$ cat config.mk
export PLATFORM = asap7
export DESIGN_NAME = sbox_config_loader_flat
export DESIGN_NICKNAME = d
export VERILOG_FILES = /design/src/rtl/sbox_config_loader_if.sv /design/src/rtl/sbox_config_loader.sv /design/src/flat_wrapper.sv
export SDC_FILE = /design/constraint.sdc
export NUM_CORES = 1
export LEC_CHECK = 0
export BUFFER_PORTS_ARGS = -buffer_cell BUFx2_ASAP7_75t_R
export CORE_AREA = 0.5 0.5 8.5 8.7
export CORNER = BC
export CTS_CLUSTER_SIZE = 12
export DETAILED_ROUTE_END_ITERATION = 6
export DIE_AREA = 0 0 9 9.2
export HOLD_SLACK_MARGIN = 3.0
export SYNTH_ARGS = -nofsm -noshare
export SYNTH_HDL_FRONTEND = slang
export SYNTH_SLANG_ARGS = --single-unit
$ cat constraint.sdc
# times in ps, capacitances in fF
create_clock -name clk -period 167 [get_ports clk]
set_input_delay 25.05 -clock clk [delete_from_list [all_inputs] [get_ports clk]]
set_output_delay 25.05 -clock clk [all_outputs]
set_load 0.5 [all_outputs]
$ cat src/rtl/sbox_config_loader_if.sv
// Byte-stream command port plus the shared S-box edit bus and status flags.
// The loader connects through the slave modport; the host side uses master.
interface sbox_config_loader_if;
  logic       s_valid;
  logic [7:0] s_data;
  logic       s_ready;
  logic       edit_sbox;
  logic [2:0] sbox_sel;
  logic [1:0] row_sel;
  logic [3:0] col_sel;
  logic [3:0] new_sbox_val;
  logic       busy;
  logic       done;
  logic       err;

  modport master (
    output s_valid, s_data,
    input  s_ready, edit_sbox, sbox_sel, row_sel, col_sel, new_sbox_val,
           busy, done, err
  );

  modport slave (
    input  s_valid, s_data,
    output s_ready, edit_sbox, sbox_sel, row_sel, col_sel, new_sbox_val,
           busy, done, err
  );
endinterface

$ cat src/rtl/sbox_config_loader.sv
// Decodes single/row/full-table S-box load commands from a byte stream and
// issues one registered edit per cycle on the shared S-box edit bus.
module sbox_config_loader (
  input  logic                 clk,
  input  logic                 rst_n,
  sbox_config_loader_if.slave  bus
);

  localparam logic [2:0] S_IDLE   = 3'd0;
  localparam logic [2:0] S_GET    = 3'd1;
  localparam logic [2:0] S_WR_ONE = 3'd2;
  localparam logic [2:0] S_WR_HI  = 3'd3;
  localparam logic [2:0] S_WR_LO  = 3'd4;
  localparam logic [2:0] S_DONE   = 3'd5;

  localparam logic [1:0] OP_SINGLE = 2'd0;
  localparam logic [1:0] OP_ROW    = 2'd1;
  localparam logic [1:0] OP_TABLE  = 2'd2;
  localparam logic [1:0] OP_RSVD   = 2'd3;

  logic [2:0] state_q, state_d;
  logic [1:0] op_q, op_d;
  logic [2:0] sbox_q, sbox_d;
  logic [1:0] row_q, row_d;
  logic [5:0] idx_q, idx_d;
  logic [3:0] lo_nib_q, lo_nib_d;

  logic       edit_q, edit_d;
  logic [2:0] sbox_sel_q, sbox_sel_d;
  logic [1:0] row_sel_q, row_sel_d;
  logic [3:0] col_sel_q, col_sel_d;
  logic [3:0] val_q, val_d;
  logic       done_q, done_d;
  logic       err_q, err_d;

  logic       ready;
  logic       accept;
  logic       last_pair;
  logic [5:0] lo_idx;

  assign ready  = (state_q == S_IDLE) || (state_q == S_GET);
  assign accept = bus.s_valid && ready;

  // idx_q always points at the high-nibble entry of the current byte
  assign lo_idx    = {idx_q[5:1], 1'b1};
  assign last_pair = ((op_q == OP_ROW)   && (idx_q[3:0] == 4'd14)) ||
                     ((op_q == OP_TABLE) && (idx_q == 6'd62));

  always_comb begin
    state_d    = state_q;
    op_d       = op_q;
    sbox_d     = sbox_q;
    row_d      = row_q;
    idx_d      = idx_q;
    lo_nib_d   = lo_nib_q;
    edit_d     = 1'b0;
    sbox_sel_d = 3'd0;
    row_sel_d  = 2'd0;
    col_sel_d  = 4'd0;
    val_d      = 4'd0;
    done_d     = 1'b0;
    err_d      = 1'b0;

    case (state_q)
      S_IDLE: begin
        if (accept) begin
          if (bus.s_data[7:6] == OP_RSVD) begin
            err_d = 1'b1;
          end else begin
            op_d    = bus.s_data[7:6];
            sbox_d  = bus.s_data[5:3];
            row_d   = bus.s_data[2:1];
            idx_d   = 6'd0;
            state_d = S_GET;
          end
        end
      end

      // The first edit of a byte is launched on the accepting edge so it
      // appears in the very next cycle.
      S_GET: begin
        if (accept) begin
          lo_nib_d   = bus.s_data[3:0];
          edit_d     = 1'b1;
          sbox_sel_d = sbox_q;
          if (op_q == OP_SINGLE) begin
            row_sel_d = row_q;
            col_sel_d = bus.s_data[7:4];
            val_d     = bus.s_data[3:0];
            state_d   = S_WR_ONE;
          end else begin
            row_sel_d = (op_q == OP_ROW) ? row_q : idx_q[5:4];
            col_sel_d = idx_q[3:0];
            val_d     = bus.s_data[7:4];
            state_d   = S_WR_HI;
          end
        end
      end

      S_WR_ONE: begin
        done_d  = 1'b1;
        state_d = S_DONE;
      end

      S_WR_HI: begin
        edit_d     = 1'b1;
        sbox_sel_d = sbox_q;
        row_sel_d  = (op_q == OP_ROW) ? row_q : lo_idx[5:4];
        col_sel_d  = lo_idx[3:0];
        val_d      = lo_nib_q;
        state_d    = S_WR_LO;
      end

      S_WR_LO: begin
        idx_d = idx_q + 6'd2;
        if (last_pair) begin
          done_d  = 1'b1;
          state_d = S_DONE;
        end else begin
          state_d = S_GET;
        end
      end

      S_DONE: begin
        state_d = S_IDLE;
      end

      default: begin
        state_d = S_IDLE;
      end
    endcase
  end

  always_ff @(posedge clk or negedge rst_n) begin
    if (!rst_n) begin
      state_q    <= S_IDLE;
      op_q       <= OP_SINGLE;
      sbox_q     <= 3'd0;
      row_q      <= 2'd0;
      idx_q      <= 6'd0;
      lo_nib_q   <= 4'd0;
      edit_q     <= 1'b0;
      sbox_sel_q <= 3'd0;
      row_sel_q  <= 2'd0;
      col_sel_q  <= 4'd0;
      val_q      <= 4'd0;
      done_q     <= 1'b0;
      err_q      <= 1'b0;
    end else begin
      state_q    <= state_d;
      op_q       <= op_d;
      sbox_q     <= sbox_d;
      row_q      <= row_d;
      idx_q      <= idx_d;
      lo_nib_q   <= lo_nib_d;
      edit_q     <= edit_d;
      sbox_sel_q <= sbox_sel_d;
      row_sel_q  <= row_sel_d;
      col_sel_q  <= col_sel_d;
      val_q      <= val_d;
      done_q     <= done_d;
      err_q      <= err_d;
    end
  end

  assign bus.s_ready      = ready;
  assign bus.busy         = (state_q != S_IDLE);
  assign bus.edit_sbox    = edit_q;
  assign bus.sbox_sel     = sbox_sel_q;
  assign bus.row_sel      = row_sel_q;
  assign bus.col_sel      = col_sel_q;
  assign bus.new_sbox_val = val_q;
  assign bus.done         = done_q;
  assign bus.err          = err_q;

endmodule

$ cat src/flat_wrapper.sv
// flat-port wrapper written by rule: the top's interface ports become plain ports
module sbox_config_loader_flat 
  (clk, rst_n, bus_s_valid, bus_s_data, bus_s_ready, bus_edit_sbox, bus_sbox_sel, bus_row_sel, bus_col_sel, bus_new_sbox_val, bus_busy, bus_done, bus_err);
  sbox_config_loader_if bus_i ();
  input  logic clk;
  input  logic rst_n;
  input wire logic [$bits(bus_i.s_valid)-1:0] bus_s_valid;
  input wire logic [$bits(bus_i.s_data)-1:0] bus_s_data;
  output wire logic [$bits(bus_i.s_ready)-1:0] bus_s_ready;
  output wire logic [$bits(bus_i.edit_sbox)-1:0] bus_edit_sbox;
  output wire logic [$bits(bus_i.sbox_sel)-1:0] bus_sbox_sel;
  output wire logic [$bits(bus_i.row_sel)-1:0] bus_row_sel;
  output wire logic [$bits(bus_i.col_sel)-1:0] bus_col_sel;
  output wire logic [$bits(bus_i.new_sbox_val)-1:0] bus_new_sbox_val;
  output wire logic [$bits(bus_i.busy)-1:0] bus_busy;
  output wire logic [$bits(bus_i.done)-1:0] bus_done;
  output wire logic [$bits(bus_i.err)-1:0] bus_err;
  assign bus_i.s_valid = bus_s_valid;
  assign bus_i.s_data = bus_s_data;
  assign bus_s_ready = bus_i.s_ready;
  assign bus_edit_sbox = bus_i.edit_sbox;
  assign bus_sbox_sel = bus_i.sbox_sel;
  assign bus_row_sel = bus_i.row_sel;
  assign bus_col_sel = bus_i.col_sel;
  assign bus_new_sbox_val = bus_i.new_sbox_val;
  assign bus_busy = bus_i.busy;
  assign bus_done = bus_i.done;
  assign bus_err = bus_i.err;
  sbox_config_loader u_core (.clk(clk), .rst_n(rst_n), .bus(bus_i));
endmodule
$ cat asap7_excerpts/config.mk
# From asap7/config.mk (excerpt)
# A value set with ?= is a default, which the design's own settings replace.
export DONT_USE_CELLS          = *x1p*_ASAP7* *xp*_ASAP7*
export DONT_USE_CELLS          += SDF* ICG*
export PLACE_DENSITY ?= 0.60
export MIN_ROUTING_LAYER       ?= M2
export MIN_CLK_ROUTING_LAYER   ?= M4
export MAX_ROUTING_LAYER       ?= M7
$ cat asap7_excerpts/tech.lef
# From asap7/lef/asap7_tech_1x_201209.lef (excerpt)
LAYER M1
  TYPE ROUTING ;
  DIRECTION VERTICAL ;
  PITCH 0.036 ;
  WIDTH 0.018 ;
END M1
LAYER M2
  TYPE ROUTING ;
  DIRECTION HORIZONTAL ;
  WIDTH 0.018 ;
  PITCH 0.045 0.036 ;
END M2
LAYER M3
  TYPE ROUTING ;
  DIRECTION VERTICAL ;
  PITCH 0.036 ;
  WIDTH 0.018 ;
END M3
LAYER M4
  TYPE ROUTING ;
  DIRECTION HORIZONTAL ;
  PITCH 0.048 ;
  WIDTH 0.024 ;
END M4
LAYER M5
  TYPE ROUTING ;
  DIRECTION VERTICAL ;
  PITCH 0.048 ;
  WIDTH 0.024 ;
END M5
LAYER M6
  TYPE ROUTING ;
  DIRECTION HORIZONTAL ;
  PITCH 0.064 ;
  WIDTH 0.032 ;
END M6
LAYER M7
  TYPE ROUTING ;
  DIRECTION VERTICAL ;
  PITCH 0.064 ;
  WIDTH 0.032 ;
  TYPE ROUTING ;
  DIRECTION VERTICAL ;
END M7
# From asap7/lef/asap7sc7p5t_28_R_1x_220121a.lef (excerpt)
SITE asap7sc7p5t
  CLASS CORE ;
  SIZE 0.054 BY 0.270 ;
END asap7sc7p5t
$ cat asap7_excerpts/setRC.tcl
# From asap7/setRC.tcl (excerpt)
# Resistance in kohm and capacitance in fF, per um of wire. Final timing uses extracted values instead.
set_layer_rc -layer M2 -resistance 4.62311E-02 -capacitance 1.84542E-01
set_layer_rc -layer M3 -resistance 3.63251E-02 -capacitance 1.53955E-01
set_layer_rc -layer M4 -resistance 2.03083E-02 -capacitance 1.89434E-01
set_layer_rc -layer M5 -resistance 1.93005E-02 -capacitance 1.71593E-01
set_layer_rc -layer M6 -resistance 1.18619E-02 -capacitance 1.76146E-01
set_layer_rc -layer M7 -resistance 1.25311E-02 -capacitance 1.47030E-01
set_wire_rc -signal -resistance 3.23151E-02 -capacitance 1.73323E-01
set_wire_rc -clock -resistance 5.13971E-02 -capacitance 1.44549E-01
$ cat asap7_excerpts/cells.lib
/* Parts of the Liberty data used for synthesis and timing (excerpt, values as in the source).
   Cells: for some kinds of gate, the type with the most instances after synthesis of run 1. Some
   cells of the worst setup path after synthesis of run 1 are included. Delay tables are given for
   some arcs of that path. All files have the units and conditions of the first. Everything else is
   left out. */
/* asap7/lib/NLDM/asap7sc7p5t_AO_RVT_FF_nldm_211120.lib.gz */
library (asap7sc7p5t_AO_RVT_FF_nldm_211120) {
  delay_model : table_lookup;
  capacitive_load_unit (1,ff);
  leakage_power_unit : "1pW";
  time_unit : "1ps";
  voltage_unit : "1V";
  nom_temperature : 0;
  nom_voltage : 0.77;
  operating_conditions (PVT_0P77V_0C) {
    process : 1;
    temperature : 0;
    voltage : 0.77;
  }
  cell (AO21x1_ASAP7_75t_R) {
    area : 0.08748;
    leakage_power () {
      value : 82.0151;
    }
    pin (Y) {
      direction : output;
      function : "(A1 * A2) + (B)";
    }
    pin (A1) {
      direction : input;
      capacitance : 0.620008;
    }
    pin (A2) {
      direction : input;
      capacitance : 0.634173;
    }
    pin (B) {
      direction : input;
      capacitance : 0.634463;
    }
  }
}
/* asap7/lib/NLDM/asap7sc7p5t_INVBUF_RVT_FF_nldm_220122.lib.gz */
library (asap7sc7p5t_INVBUF_RVT_FF_nldm_211120) {
  lu_table_template (delay_template_7x7_x1) {
    variable_1 : input_net_transition;
    variable_2 : total_output_net_capacitance;
  }
  cell (INVx1_ASAP7_75t_R) {
    area : 0.04374;
    leakage_power () {
      value : 32.6162;
    }
    pin (Y) {
      direction : output;
      function : "!A";
    }
    pin (A) {
      direction : input;
      capacitance : 0.683716;
    }
  }
  cell (INVx4_ASAP7_75t_R) {
    area : 0.08748;
    pin (Y) {
      direction : output;
      function : "!A";
      timing () {
        related_pin : "A";
        timing_sense : negative_unate;
        timing_type : combinational;
        cell_rise (delay_template_7x7_x1) {
          index_1 ("5, 10, 20, 40, 80, 160, 320");
          index_2 ("2.88, 5.76, 11.52, 23.04, 46.08, 92.16, 184.32");
          values ( \
            "4.96715, 6.92982, 10.8259, 18.5034, 33.8293, 64.4853, 125.813", \
            "6.37304, 8.66203, 12.5825, 20.2706, 35.6585, 66.3182, 127.541", \
            "8.36715, 11.3592, 15.9754, 23.7326, 39.1023, 69.7476, 131.038", \
            "11.0882, 15.041, 21.2557, 30.6438, 46.227, 76.6859, 138.175", \
            "14.8616, 20.26, 28.5078, 41.0482, 59.808, 90.3756, 151.454", \
            "20.4777, 27.5281, 38.6794, 55.2706, 80.6182, 118.057, 180.04", \
            "28.8855, 38.342, 52.9133, 75.3849, 109.397, 159.118, 234.231" \
          );
        }
      }
    }
    pin (A) {
      direction : input;
      capacitance : 2.5933;
    }
  }
}
/* asap7/lib/NLDM/asap7sc7p5t_SIMPLE_RVT_FF_nldm_211120.lib.gz */
library (asap7sc7p5t_SIMPLE_RVT_FF_nldm_250407) {
  lu_table_template (delay_template_7x7) {
    variable_1 : input_net_transition;
    variable_2 : total_output_net_capacitance;
  }
  cell (NAND2x1_ASAP7_75t_R) {
    area : 0.08748;
    cell_leakage_power : 73.0228;
    leakage_power () {
      value : 73.0228;
    }
    pin (Y) {
      direction : output;
      function : "(!A) + (!B)";
    }
    pin (A) {
      direction : input;
      capacitance : 1.07898;
    }
    pin (B) {
      direction : input;
      capacitance : 1.08055;
    }
  }
  cell (NOR2x2_ASAP7_75t_R) {
    area : 0.1458;
    pin (Y) {
      direction : output;
      function : "(!A * !B)";
      timing () {
        related_pin : "B";
        timing_sense : negative_unate;
        timing_type : combinational;
        cell_fall (delay_template_7x7) {
          index_1 ("5, 10, 20, 40, 80, 160, 320");
          index_2 ("1.44, 2.88, 5.76, 11.52, 23.04, 46.08, 92.16");
          values ( \
            "5.86813, 7.70801, 11.1926, 17.9782, 31.4243, 58.2218, 111.784", \
            "7.20706, 9.18673, 12.7118, 19.545, 33.0224, 59.8424, 113.377", \
            "8.93499, 11.553, 15.7468, 22.679, 36.2024, 63.0602, 116.682", \
            "11.2469, 14.6501, 20.1329, 28.7236, 42.6161, 69.531, 123.135", \
            "14.3224, 18.793, 26.023, 37.358, 54.6758, 82.4575, 136.105", \
            "18.4472, 24.3319, 33.7411, 48.7668, 71.5415, 106.529, 162.142", \
            "23.7494, 31.6237, 44.0818, 63.6772, 93.9787, 140.067, 210.148" \
          );
        }
      }
    }
    pin (A) {
      direction : input;
      capacitance : 2.10831;
    }
    pin (B) {
      direction : input;
      capacitance : 2.22658;
    }
  }
}
/* asap7/lib/NLDM/asap7sc7p5t_SEQ_RVT_FF_nldm_220123.lib */
library (asap7sc7p5t_SEQ_RVT_FF_nldm_220123) {
  lu_table_template (delay_template_7x7) {
    variable_1 : input_net_transition;
    variable_2 : total_output_net_capacitance;
  }
  cell (DFFASRHQNx1_ASAP7_75t_R) {
    area : 0.37908;
    leakage_power () {
      value : 190.671;
    }
    pin (QN) {
      direction : output;
      function : "IQN";
      timing () {
        related_pin : "CLK";
        timing_sense : non_unate;
        timing_type : rising_edge;
        cell_fall (delay_template_7x7) {
          index_1 ("5, 10, 20, 40, 80, 160, 320");
          index_2 ("0.72, 1.44, 2.88, 5.76, 11.52, 23.04, 46.08");
          values ( \
            "36.5224, 40.4407, 46.7566, 56.3899, 71.9257, 99.6584, 153.253", \
            "38.0546, 41.9779, 48.2945, 57.9249, 73.4601, 101.169, 154.744", \
            "40.8568, 44.7739, 51.0991, 60.73, 76.2625, 103.966, 157.508", \
            "45.0069, 48.9207, 55.2367, 64.8754, 80.4174, 108.155, 161.747", \
            "50.5199, 54.4289, 60.7485, 70.3828, 85.9414, 113.695, 167.257", \
            "57.7569, 61.6462, 67.9493, 77.5765, 93.1119, 120.851, 174.49", \
            "66.8251, 70.6945, 76.9778, 86.5942, 102.135, 129.85, 183.41" \
          );
        }
      }
    }
    pin (CLK) {
      direction : input;
      capacitance : 0.503152;
    }
    pin (D) {
      direction : input;
      capacitance : 0.623429;
    }
    pin (RESETN) {
      direction : input;
      capacitance : 0.802909;
    }
    pin (SETN) {
      direction : input;
      capacitance : 1.16446;
    }
    ff (IQN,IQNN) {
      clear : "!SETN";
      clocked_on : "CLK";
      next_state : "!D";
      preset : "!RESETN";
    }
  }
}
* Word-level counts from Yosys, hierarchy flattened
Cells that the tools add are included.
** Operators by class
- Bitwise logic cells :: 1
- Muxes and demuxes :: 28
- Reduce and logical (&&, ||, !) cells :: 13
- $add $sub $neg :: 1
- Div/mod/pow operators :: 0
- Order comparisons :: 0
- $mul :: 0
- Shifts and indexed selects :: 0
- Equal/unequal tests :: 12
** Operators by type and width (number)
- 4-bit 2-to-1 mux :: 4
- 4-bit case mux with 2 select lines :: 2
- 3-bit 2-to-1 mux :: 5
- 3-bit case mux with 5 select lines :: 1
- 6-bit 2-to-1 mux :: 2
- 6-bit case mux with 2 select lines :: 1
- 3-bit AND reduction :: 3
- 6-bit by 2-bit adder with 6-bit output, second input constant :: 1
- 3-bit by 2-bit == test with 1-bit output, second input constant :: 2
- 6-bit == test, second input constant :: 1
- 1-bit 2-to-1 mux :: 6
- 2-bit 2-to-1 mux :: 3
- 3-bit case mux with 2 select lines :: 1
- 2-bit == test, second input constant :: 2
- 4-bit == test, second input constant :: 1
- 2-bit by 1-bit != test with 1-bit output, second input constant :: 2
- 1-bit case mux with 2 select lines :: 2
- 2-bit case mux with 2 select lines :: 1
- 3-bit by 1-bit == test with 1-bit output, second input constant :: 1
- 3-bit == test, second input constant :: 1
- 1-bit logical AND :: 3
- 3-bit zero test :: 1
- 3-bit nonzero test :: 1
- 2-bit by 1-bit == test with 1-bit output, second input constant :: 1
- 6 further kinds :: 7
** Storage, ports and cells
- RAM bits :: 0
- Input port bits :: 11
- Output and inout bits :: 18
- Bits in read-only memories :: 0
- Word-level logic and storage cells :: 68
- Bits in latches :: 0
- Memories :: 0
- Register bits :: 36

* Logic depth before layout (Yosys ltp)
Gate-level depths: netlist of run 1.
- Word-level depth :: 5
- Mapped depth :: 6
- Gate-level depth less buffers :: 6

* Worst setup path after synthesis of run 1
Ideal clock, no wire load.
- Path kind :: reg2reg
- Start point :: reg u_core.state_q[0]
- End point :: reg u_core.row_sel_q[1] (netlist: u_core.bus.row_sel[1])
- Cell stages (with the launch flop) :: 7
- Clock period less this slack :: 174.1 ps
- Data arrival time :: 159.2 ps
- Slack :: -7.1 ps
- Path through :: DFFASRHQNx1 -> INVx4 -> AND4x2 -> NOR2x2 -> INVx4 -> AO32x1 -> AO32x2
** Between the ends
- Longest elaborated chain between the ends :: 5
** Ends and longest elaborated chain
- start: declaration :: RTL line sbox_config_loader.sv:21 : logic [2:0] state_q, state_d;
- start signal: assignment :: RTL line sbox_config_loader.sv:150 : state_q <= state_d;
- 3-bit by 1-bit == test with 1-bit output / 3-bit zero test (equally long branches) :: RTL line sbox_config_loader.sv:41, sbox_config_loader.sv:64
- 1-bit logical OR :: RTL line sbox_config_loader.sv:41 : assign ready = (state_q == S_IDLE) || (state_q == S_GET);
- 1-bit logical AND :: RTL line sbox_config_loader.sv:42 : assign accept = bus.s_valid && ready;
- 2-bit 2-to-1 mux :: RTL line sbox_config_loader.sv:82 : if (accept) begin
- 2-bit case mux with 2 select lines * :: RTL line sbox_config_loader.sv:64 : case (state_q)
- via u_core.row_sel_d[1] :: RTL line sbox_config_loader.sv:30 : logic [1:0] row_sel_q, row_sel_d;
- end signal: assignment :: RTL line sbox_config_loader.sv:158 : row_sel_q <= row_sel_d;
- end: declaration :: RTL line sbox_config_loader.sv:30
Mark *: on every way through the listed nets, which the timed path passes. The rest lies on a longest branch.
A chain may end at the register's enable or synchronous reset.

* Final worst setup path of run 1
- Start point :: reg u_core.state_q[0]
- End point :: out bus_busy
** Between the ends
- Longest elaborated chain between the ends :: 1
** Ends and longest elaborated chain
- 3-bit nonzero test :: RTL line sbox_config_loader.sv:167 : assign bus.busy = (state_q != S_IDLE);
- end: declaration :: RTL line flat_wrapper.sv:15 : output wire logic [$bits(bus_i.busy)-1:0] bus_busy;
Every way passes these cells.

* The excerpt's cells in the synthesized netlist of run 1
** Cells by type
- DFFASRHQNx1 :: number 35, area of all instances 13.268 um2
- INVx1 :: number 32, area of all instances 1.400 um2
- AO21x1 :: number 15, area of all instances 1.312 um2
- NAND2x1 :: number 10, area of all instances 0.875 um2
- INVx4 :: number 2, area of all instances 0.175 um2
- NOR2x2 :: number 1, area of all instances 0.146 um2
- types not in the excerpt (20) :: number 64, area of all instances 6.401 um2
- total :: number 159, area of all instances 23.576 um2

* Cell delays on the worst setup path before layout of run 1
Ideal clock, no wire load.
** Start of the path
- Path kind :: reg2reg
- Launch clock arrival :: 0.0 ps
** Arcs
- DFFASRHQNx1 :: arc CLK->QN, edge in and out rise->fall, slew at the input 0.0 ps, load 5.50 fF, cell delay 54.0 ps
- INVx4 :: arc A->Y, edge in and out fall->rise, slew at the input 39.2 ps, load 5.00 fF, cell delay 13.9 ps
- AND4x2 :: arc A->Y, edge in and out rise->rise, slew at the input 16.9 ps, load 2.92 fF, cell delay 30.2 ps
- NOR2x2 :: arc B->Y, edge in and out rise->fall, slew at the input 17.1 ps, load 5.90 fF, cell delay 15.0 ps
- INVx4 :: arc A->Y, edge in and out fall->rise, slew at the input 20.4 ps, load 1.11 fF, cell delay 6.6 ps
- AO32x1 :: arc B1->Y, edge in and out rise->rise, slew at the input 7.4 ps, load 0.97 fF, cell delay 18.5 ps
- AO32x2 :: arc B1->Y, edge in and out rise->rise, slew at the input 11.4 ps, load 0.62 fF, cell delay 21.1 ps
** At the end point
- Data arrival time :: 159.2 ps
- Required time :: 152.2 ps
- Slack :: -7.1 ps

==> reports/results.tsv, run 1 <==
metric	value	unit
Worst-path clk slew	24	ps
cells after synthesis	159	
Pre-antenna DRT Iters	4	
Die Footprint	82.8	um^2
syn avg cell area	0.148	um^2
final setup fails	4	
Slew Limit Fails	0	
final hold violations	0	
#FFs+latches synth	35	
DP HPWL	325	um
CTS tree	built	
core footprint	64.3	um^2
drt first-iter violations	51	
Routed M2 length	158	um
Seq pwr share	0.391	
clock buffer depth	2	
M3 WL	218	um
total of max-cap violations	0	
Sink Count	35	
grt total ovfl	0	
Synth Warn #	1	
startpoint types	flip-flop	
Die X-Extent	9	um
Top Ports	29	
via count	1716	
Worst Setup SP	u_core.state_q[0]	
share of layout cells above drive strength 1	0.335	
Worst-Skew Late Latency	38	ps
final hold slack	0.924	ps
Hold Crit Class	in -> async	
WL M4	33	um
Post-DRT Antenna Nets	0	
Worst slew margin	0.619	
Num CTS Buffers	5	
Filler Cells Inserted	370	
RSZ-0062 raised after global routing	yes	
Antenna Cells	0	
row count	30	
Cell Pwr Density	41500	nW/um^2
Sw Ratio	0.368	
DRC	0	
Critical Path Fanout Max	4	
routability congestion estimate	0.530	
PortBufs	28	
internal power	826	uW
starting density of the core	0.367	
reg2reg start	u_core.state_q[0]	
crit path kind	reg -> out	
register area share after synthesis	0.563	
via/cell ratio	5.52	
Layout Area Growth over Synthesis	33.5	%
Tcrit/Tclk final	1.04	
status	finished, violations left	
vias in the first global route	1657	
Max rail drop VDD	0.00773	V
first-pass GRT wire length	722	um
Nets	261	
Pleak	14.7	nW
Yosys cell types	26	
Pwr Total	1.31	mW
drt total wl	426	um
Max Clock Freq	5.77	GHz
fin worst setup slack	-6.37	ps
Worst setup EP type	primary output	
Clock Power Share	0.125	
violated checks	setup timing	
Die Ht	9.20	um
worst slew pin tran	122	ps
Crit path required time	142	ps
CP Data Arrival Time	148	ps
logic gate share of total power	0.485	
largest net degree at the start of global routing	36	
Final min period	173	ps
WL/cell	1.37	um
P_sw	480	uW
Mapped Area	23.6	um^2
Worst Skew	3.27	ps
clk root buf	BUFx2	
GRT Resource Usage Total	0.0702	
CTS HTree Levels	2	
==> layout make-up <==
| class | instances | area (um^2) | area share |
|---|---|---|---|
| flip-flops and latches | 35 | 13.3 | 0.421 |
| multi-input cells | 84 | 8.35 | 0.265 |
| repair buffers | 55 | 4.42 | 0.140 |
| well taps | 60 | 1.75 | 0.0556 |
| inverters | 34 | 1.57 | 0.0500 |
| tie cells | 35 | 1.53 | 0.0486 |
| clock buffers | 6 | 0.437 | 0.0139 |
| clock inverters | 2 | 0.146 | 0.00463 |
==> power groups by stage <==
| stage | clock (mW) | sequential (mW) | combinational [mW] |
|---|---|---|---|
| 6_report | 0.163 | 0.510 | 0.633 |
| 5_1_grt | 0.177 | 0.518 | 0.667 |
| 4_1_cts | 0.168 | 0.511 | 0.626 |
| 3_5_place_dp | 0 | 0.523 | 0.589 |
| 3_3_place_gp | 0 | 0.522 | 0.588 |
| 2_1_floorplan | 0 | 0.500 | 0.434 |
==> cells by family (layout without fill, tap and decap cells) <==
family | count (synthesis) | after routing | share of synthesized area
AOI/OAI and AO/OA | 38 | 38 | 0.168
and+or+nand+nor | 46 | 46 | 0.182
DFF | 35 | 35 | 0.563
other | 1 | 35 | 0.00186
buffers and inverters | 39 | 97 | 0.0860
==> per-stage QoR <==
step           instance area (um^2)  utilization  TNS [ps]  instances  worst slack, ps
6_report                       31.5        0.490     -14.9        311            -6.37
5_1_grt                        31.5        0.490     -50.0        311            -11.2
4_1_cts                        31.2        0.485     -14.3        308            -7.33
3_5_place_dp                   29.7        0.462     -3.19        290            -1.87
3_3_place_gp                   29.7        0.462         0        290            0.215
2_1_floorplan                  25.1            -     -25.5        193            -6.05
==> Yosys cell counts <==
| cell type | n | area [um^2] |
|---|---|---|
| DFFASRHQNx1 | 35 | 13.3 |
| INVx1 | 32 | 1.40 |
| AO21x1 | 15 | 1.31 |
| NAND2x1 | 10 | 0.875 |
| AO32x1 | 9 | 1.05 |
| AND3x1 | 7 | 0.612 |
| NOR2x1 | 7 | 0.612 |
| AND2x2 | 6 | 0.525 |
| OA21x2 | 5 | 0.510 |
| OAI21x1 | 4 | 0.467 |
| AND4x1 | 3 | 0.306 |
| AOI21x1 | 3 | 0.350 |
| BUFx2 | 3 | 0.219 |
| OR3x1 | 3 | 0.262 |
| AO32x2 | 2 | 0.262 |
| INVx4 | 2 | 0.175 |
| OR2x2 | 2 | 0.175 |
| OR4x1 | 2 | 0.204 |
| OR5x1 | 2 | 0.233 |
| AND3x2 | 1 | 0.102 |
| AND4x2 | 1 | 0.117 |
| AND5x1 | 1 | 0.117 |
| BUFx3 | 1 | 0.0875 |
| BUFx6f | 1 | 0.146 |
| NOR2x2 | 1 | 0.146 |
| TIEHIx1 | 1 | 0.0437 |
==> final timing paths <==
| path | slack, ps | cells past startpoint | endpoint |
|---|---|---|---|
| max in group asynchronous | 136 | 1 | u_core.row_q[0] |
| setup / recovery | -6 | 4 | bus_busy |
| hold reg to reg | 41 | 1 | u_core.bus.sbox_sel[1] |
| hold / removal | 0.9 | 1 | u_core.bus.err |
| setup reg to reg | -4 | 6 | u_core.bus.row_sel[1] |
| min in group clk | 5 | 2 | u_core.bus.err |
==> placed cells by master, fill, tap and decap left out, types with 2 or more instances in the layout <==
cell          n
NOR2x1        7
DFFASRHQNx1  35
AO32x2        2
AOI21x1       3
BUFx2        39
OR2x2         2
INVx4         2
AND2x2        5
INVx3         2
NAND2x1       9
INVx1        32
AO32x1        9
OR4x1         2
TIEHIx1      35
AO21x1       15
OR5x1         2
OR3x1         3
AND4x1        3
OA21x2        5
BUFx3        20
OAI21x1       4
AND3x1        7
==> state kept, by name, indices dropped and copies added, names as in the netlist <==
signal and flops:
u_core.bus.new_sbox_val 4, u_core.bus.sbox_sel 3, u_core.bus.col_sel 4, u_core.bus.done 1, u_core.bus.row_sel 2, u_core.op_q 2, u_core.lo_nib_q 4, u_core.idx_q 5
u_core.bus.edit_sbox 1, u_core.state_q 3, u_core.sbox_q 3, u_core.row_q 2, u_core.bus.err 1
==> metal layers <==
layer / GRT usage / part of all wire
M2: 0.157 / 0.37
M3: 0.142 / 0.51
M4: 0.0210 / 0.077
M5: 0.0244 / 0.035
M6: 0 / 0
M7: 0 / 0
==> worst max-delay path, stage by stage (launching register included) <==
cell and delay [ps]:
DFFASRHQNx1 56, BUFx6f 20, AND2x4 15, NAND2x1 7, BUFx3 13
==> timing repair <==
action / in CTS / in global routing
resized for setup: 3 / 1
pin swaps: 3 / 3
hold buffers: 5 / 1
setup endpoints to repair: 9 / 17
hold endpoints to repair: 10 / 1
setup buffers: 5 / 2
No activity file was read; power rests on OpenSTA's default activity.
==> run 2: changes to the inputs <==
--- a/config.mk
+++ b/config.mk
@@ -12,6 +12,7 @@
 export DETAILED_ROUTE_END_ITERATION = 6
 export DIE_AREA = 0 0 9 9.2
 export HOLD_SLACK_MARGIN = 3.0
+export SETUP_SLACK_MARGIN = 10.0
 export SYNTH_ARGS = -nofsm -noshare
 export SYNTH_HDL_FRONTEND = slang
 export SYNTH_SLANG_ARGS = --single-unit
==> run 2 against run 1 <==
The flow still finishes with violations (setup timing). Maximum frequency increased by 0.18%. Sequential share of layout area decreased by 0.90 points. Clock power is 34% higher. Via count is 1.1% higher. Non-clock buffer count decreased by 1. Worst setup slack better by 0.31 ps. Final cell count did not move. Count of clock-buffer cells in the layout up 1. First-iteration DRC count down 45%. Critical path depth grew 3. Highest routed layer unchanged.
==> reports/results.tsv, run 2 (synthesis results as in run 1) <==
metric	value	unit	change
CP Data Arrival Time	198	ps	+49 ps
PortBufs	28		unchanged
Tcrit/Tclk final	1.04		-0.00187
violated checks	setup timing		
reg2reg start	u_core.state_q[0]		
via count	1735		+1.1%
most frequent cells in the layout	BUFx2, DFFASRHQNx1, TIEHIx1, INVx1, BUFx3		
critical path, cell by cell	BUFx3, INVx4, AND4x2, NOR2x2, INVx4, AO32x1, AO32x2		
CTS tree	built		
share of layout cells above drive strength 1	0.351		+0.0159
Die X-Extent	9	um	unchanged
Max Clock Freq	5.78	GHz	+0.18%
most common cell after layout, fill and taps aside	BUFx2		
Die Footprint	82.8	um^2	unchanged
Core Util, Final	0.500		+0.0107
Nets	261		unchanged
row count	30		unchanged
clock buffer depth	2		unchanged
clk root buf	BUFx2		
worst slew pin tran	120	ps	-2.22 ps
final hold slack	0.234	ps	-0.691 ps
flop2flop setup slack	-6	ps	-2 ps
Layout Area Growth over Synthesis	36.4	%	
final setup fails	12		+8
Final min period	173	ps	-0.313 ps
routability congestion estimate	0.537		+1.3%
Filler Cells Inserted	366		-1.1%
core footprint	64.3	um^2	unchanged
Slew Limit Fails	0		unchanged
delay-heaviest family, CP	flip-flops		
Pre-antenna DRT Iters	3		-1
Finished Cell Area	32.2	um^2	+2.2%
R2R depth	7		+1
fin worst setup slack	-6.06	ps	+0.313 ps
Worst Skew	3.51	ps	+0.237 ps
Antenna Cells	0		unchanged
CP max stage cell	DFFASRHQNx1		
DP HPWL	318	um	-2.2%
Crit path top cell by count	INVx4		
R2R Path End	u_core.bus.row_sel[0]		
register area	13.3	um^2	unchanged
WL/cell	1.40	um	+2.3%
total of max-cap violations	0		unchanged
Die Ht	9.20	um	unchanged
GRT Resource Usage Total	0.0697		-0.000533
Worst setup EP type	flip-flop		
Worst slew margin	0.626		+0.00692
Post-DRT Antenna Nets	0		unchanged
dpl ws	3.09	ps	+4.96 ps
via/cell ratio	5.58		+1.1%
Crit path required time	192	ps	+50 ps
final hold violations	0		unchanged
first-pass GRT wire length	729	um	+0.97%
Max rail drop VDD	0.00794	V	+2.8%
Critical Path Fanout Max	4		unchanged
Sink Count	35		unchanged
drt first-iter violations	28		-45%
Num CTS Buffers	5		unchanged
Worst-path clk slew	23	ps	about the same
vias in the first global route	1643		-0.84%
DRC	0		unchanged
Post-DP Area	29.6	um^2	-0.44%
worst path bufs/invs	3		+1
largest net degree at the start of global routing	36		unchanged
Worst-Skew Late Latency	38	ps	about the same
Cell Pwr Density	43800	nW/um^2	+5.5%
status	finished, violations left		
multi-input logic area	8.75	um^2	+4.7%
crit path kind	reg -> reg		
Top reg by flops	u_core.idx_q		
Pleak	15.5	nW	+5.4%
Top Ports	29		unchanged
Largest register FFs	5		unchanged
grt total ovfl	0		unchanged
Pwr Total	1.41	mW	+7.8%
CP peak stage delay	46	ps	-10 ps
Hold Crit Class	in -> async		
drt total wl	436	um	+2.3%
CTS HTree Levels	2		unchanged
RSZ-0062 raised after global routing	yes		
starting density of the core	0.367		unchanged
startpoint types	flip-flop		
[run 2: cell count changes in the layout (fill, tap and decap cells not counted), sizes merged]
cell,delta
INV,-1
NAND2,+1
[run 2: worst max-delay path by stage]
stage / start / end / slack [ps] / cells past startpoint
6_report: u_core.state_q[0] / u_core.bus.row_sel[0] / -6 / 7
5_1_grt: u_core.state_q[0] / u_core.bus.row_sel[0] / -12 / 7
4_1_cts: u_core.state_q[0] / u_core.bus.row_sel[0] / -6 / 7
3_5_place_dp: u_core.state_q[0] / u_core.idx_q[4] / 3 / 6
3_3_place_gp: u_core.state_q[0] / u_core.idx_q[4] / 3 / 6
2_1_floorplan: u_core.state_q[0] / u_core.bus.row_sel[0] / -6 / 6
[run 2: final cells by class]
type	instances	share of cell area
clock buffer	7	0.0240
timing repair buffer	54	0.138
sequential	35	0.413
clock inverter	1	0.00227
tap	60	0.0544
inverter	34	0.0490
tie	35	0.0476
multi-input combinational	85	0.272
[run 2: power by group]
group	leakage (nW)	switching, mW	internal, mW	total (mW)
Sequential	3.80	0.0763	0.426	0.502
Clock	0.647	0.107	0.111	0.218
Combinational	11.0	0.316	0.373	0.688
[run 2: metal layers]
metal / up-vias / global-route usage / part of all wire / wire length, um
M7: - / 0 / 0 / 0
M1: 676 / - / - / -
M6: 0 / 0 / 0 / 0
M3: 83 / 0.143 / 0.51 / 224
M5: 0 / 0.0269 / 0.037 / 16
M2: 954 / 0.152 / 0.38 / 166
M4: 22 / 0.0189 / 0.067 / 29
[run 2: per-stage QoR]
step	TNS [ps]	instances
floorplan	-25.4	193
global placement	0	287
detailed placement	0	287
CTS	-32.6	309
global route	-98.3	311
finish	-44.3	311
[run 2: repair_timing]
action | CTS | global route
hold buffers | 5 | 0
gates cloned | 1 | 0
setup buffers | 8 | 3
endpoints found under the setup margin | 24 | 30
gates resized for setup | 6 | 5
pin swaps | 8 | 5
endpoints found under the hold margin | 10 | 0
==> run 3: changes to the inputs <==
--- a/config.mk
+++ b/config.mk
@@ -5,12 +5,13 @@
 export SDC_FILE = /design/constraint.sdc
 export NUM_CORES = 1
 export LEC_CHECK = 0
-export BUFFER_PORTS_ARGS = -buffer_cell BUFx2_ASAP7_75t_R
-export CORE_AREA = 0.5 0.5 8.5 8.7
+export ABC_AREA = 1
+export BUFFER_PORTS_ARGS = -buffer_cell BUFx3_ASAP7_75t_R
+export CORE_AREA = 1 1 9.8 10
 export CORNER = BC
 export CTS_CLUSTER_SIZE = 12
 export DETAILED_ROUTE_END_ITERATION = 6
-export DIE_AREA = 0 0 9 9.2
+export DIE_AREA = 0 0 10.8 11
 export HOLD_SLACK_MARGIN = 3.0
 export SETUP_SLACK_MARGIN = 10.0
 export SYNTH_ARGS = -nofsm -noshare
==> run 3 against run 2 <==
The run still ends with setup timing unresolved. Clock power increased by 3%. Synthesized cell count increased by 33%. Clock skew increased by 0.50 ps. Register-to-register slack improved by 12 ps. First-iteration DRC count increased by 120%. Combinational power increased by 47%. Largest cell class is now multi-input gates.
==> reports/results.tsv, run 3 <==
metric	value	unit	change
WL/cell	1.55	um	+11%
drt total wl	583	um	+34%
starting density of the core	0.367		+0.000707
DP HPWL	397	um	+25%
ys async rst share	1.00		unchanged
hold path depth	4		
Filler Cells Inserted	430		+17%
multi-input logic area	13.6	um^2	+55%
most frequent cells in the layout	BUFx3, NAND2x1, INVx1, DFFASRHQNx1, TIEHIx1		
Synth Warn #	1		unchanged
register area share after synthesis	0.463		-0.0994
DP Cell Count	340		+18%
Tcrit/Tclk final	1.03		-0.00284
final hold slack	7.60	ps	+7.36 ps
CTS tree	built		
clk root buf	BUFx2		
Die Footprint	119	um^2	+43%
status	finished, violations left		
R2R depth	5		-2
clock buffer depth	2		unchanged
Critical Path Fanout Max	4		unchanged
Worst Skew	4.01	ps	+0.500 ps
DRC	0		unchanged
Pre-antenna DRT Iters	3		unchanged
Crit path required time	142	ps	-50 ps
row count	33		+10%
Post-synth top flop	DFFASRHQNx1		
Worst-path clk slew	26	ps	+3 ps
Hold Crit Class	in -> reg		
Layout Cells excl Fill	376		+21%
Antenna Cells	0		unchanged
hold path start	bus_s_data[0]		
PortBufs	28		unchanged
top-count cell post-synth	NAND2x1		
crit path kind	reg -> out		
#FFs+latches synth	35		unchanged
Worst setup EP type	primary output		
CP Data Arrival Time	148	ps	-50 ps
Post-DRT Antenna Nets	0		unchanged
Num CTS Buffers	5		unchanged
Hold EP	u_core.lo_nib_q[0]		
via count	2080		+20%
Top Ports	29		unchanged
fin worst setup slack	-5.59	ps	+0.473 ps
Max Clock Freq	5.79	GHz	+0.27%
Top reg by flops	u_core.idx_q		
routability congestion estimate	0.531		-1.2%
RSZ-0062 raised after global routing	yes		
core footprint	77.9	um^2	+21%
R2R Path End	u_core.bus.sbox_sel[2]		
grt total ovfl	0		unchanged
total of max-cap violations	0		unchanged
most common cell after layout, fill and taps aside	BUFx3		
Die Ht	11	um	+20%
via/cell ratio	5.53		-0.84%
Layout Area Growth over Synthesis	34.6	%	
drt first-iter violations	62		+120%
Worst-Skew Late Latency	39	ps	about the same
Sink Count	35		unchanged
register area	13.3	um^2	unchanged
startpoint types	flip-flop		
Worst slew margin	0.756		+0.130
Die X-Extent	10.8	um	+20%
vias in the first global route	1901		+16%
Nets	320		+23%
reg2reg start	u_core.state_q[0]		
Post-synth top cells	NAND2x1, INVx1, DFFASRHQNx1		
synth top area cells	DFFASRHQNx1, NAND2x1, OAI21x1		
largest net degree at the start of global routing	36		unchanged
syn avg cell area	0.135	um^2	-8.9%
violated checks	setup timing		
Pleak	19.9	nW	+29%
Max rail drop VDD	0.00877	V	+10%
CTS HTree Levels	2		unchanged
final hold violations	0		unchanged
share of layout cells above drive strength 1	0.313		-0.0377
GRT Resource Usage Total	0.0636		-0.00614
Cell Pwr Density	45900	nW/um^2	+4.7%
first-pass GRT wire length	927	um	+27%
Mapped Area	28.6	um^2	+21%
Yosys cell types	23		-12%
worst slew pin tran	78.2	ps	-41.6 ps
Largest register FFs	5		unchanged
Slew Limit Fails	0		unchanged
flop2flop setup slack	6	ps	+12 ps
cell taking the most area after synthesis	DFFASRHQNx1		
cells after synthesis	212		+33%
Yosys top cell area share	0.463		-0.0994
Final min period	173	ps	-0.473 ps
final setup fails	2		-10
run 3: cells by family (layout without fill, tap and decap cells):
logic type | count (synthesis) | count (layout) | synth area share
simple gates | 78 | 80 | 0.253
compound gates | 48 | 48 | 0.179
buf+inv | 48 | 110 | 0.0922
flops | 35 | 35 | 0.463
xor+xnor | 2 | 2 | 0.0112
other cells | 1 | 35 | 0.00153
run 3: worst max path at each step:
| stage | from | to |
|---|---|---|
| final | u_core.state_q[1] | bus_busy |
| after global routing | u_core.state_q[1] | bus_busy |
| after floorplan | u_core.state_q[0] | u_core.op_q[0] |
| after global placement | u_core.state_q[1] | u_core.bus.row_sel[0] |
| after detailed placement | u_core.state_q[1] | u_core.bus.row_sel[0] |
| after CTS | u_core.state_q[1] | bus_busy |
run 3: cell type report:
| type | instances | area share |
|---|---|---|
| multi-input combinational | 130 | 0.352 |
| tie | 35 | 0.0397 |
| clock buffer | 7 | 0.0200 |
| timing repair buffer | 63 | 0.144 |
| inverter | 39 | 0.0480 |
| sequential | 35 | 0.344 |
| tap | 66 | 0.0499 |
| clock inverter | 1 | 0.00189 |
run 3: metrics by stage:
step                      worst slack (ps)  power (mW)  instance area [um^2]   util  setup TNS, ps
after floorplan                       7.61        1.19                  30.2      -              0
after global placement                8.21        1.38                  34.6  0.444              0
after detailed placement              6.68        1.39                  34.6  0.444              0
after CTS                            -4.98        1.72                  37.7  0.483          -7.44
after global routing                 -11.5        1.83                  38.5  0.495          -19.4
final                                -5.59        1.77                  38.5  0.495          -8.41
run 3: critical path, cell delays in order (launching register included):
cell	delay, ps
DFFASRHQNx1	58
NAND2x2	17
NOR2x2	14
INVx6	7
BUFx6f	11
run 3: repair_timing:
| action | CTS | global route |
|---|---|---|
| hold buffers | 10 | 2 |
| gates cloned | 2 | 1 |
| pin swaps | 12 | 20 |
| endpoints found under the setup margin | 26 | 30 |
| gates resized for setup | 8 | 8 |
| endpoints found under the hold margin | 49 | 3 |
| setup buffers | 10 | 3 |
run 3: report_power, final:
group	total, mW	leakage [nW]	switching [mW]	internal, mW
combinational	1.01	15.5	0.545	0.468
clock	0.225	0.647	0.114	0.111
sequential	0.530	3.78	0.0834	0.446
run 3: routing by layer:
layer	global-route usage	wire length, um
M3	0.129	297
M4	0.0203	47
M7	0	0
M5	0.0178	13
M2	0.143	224
M6	0	0
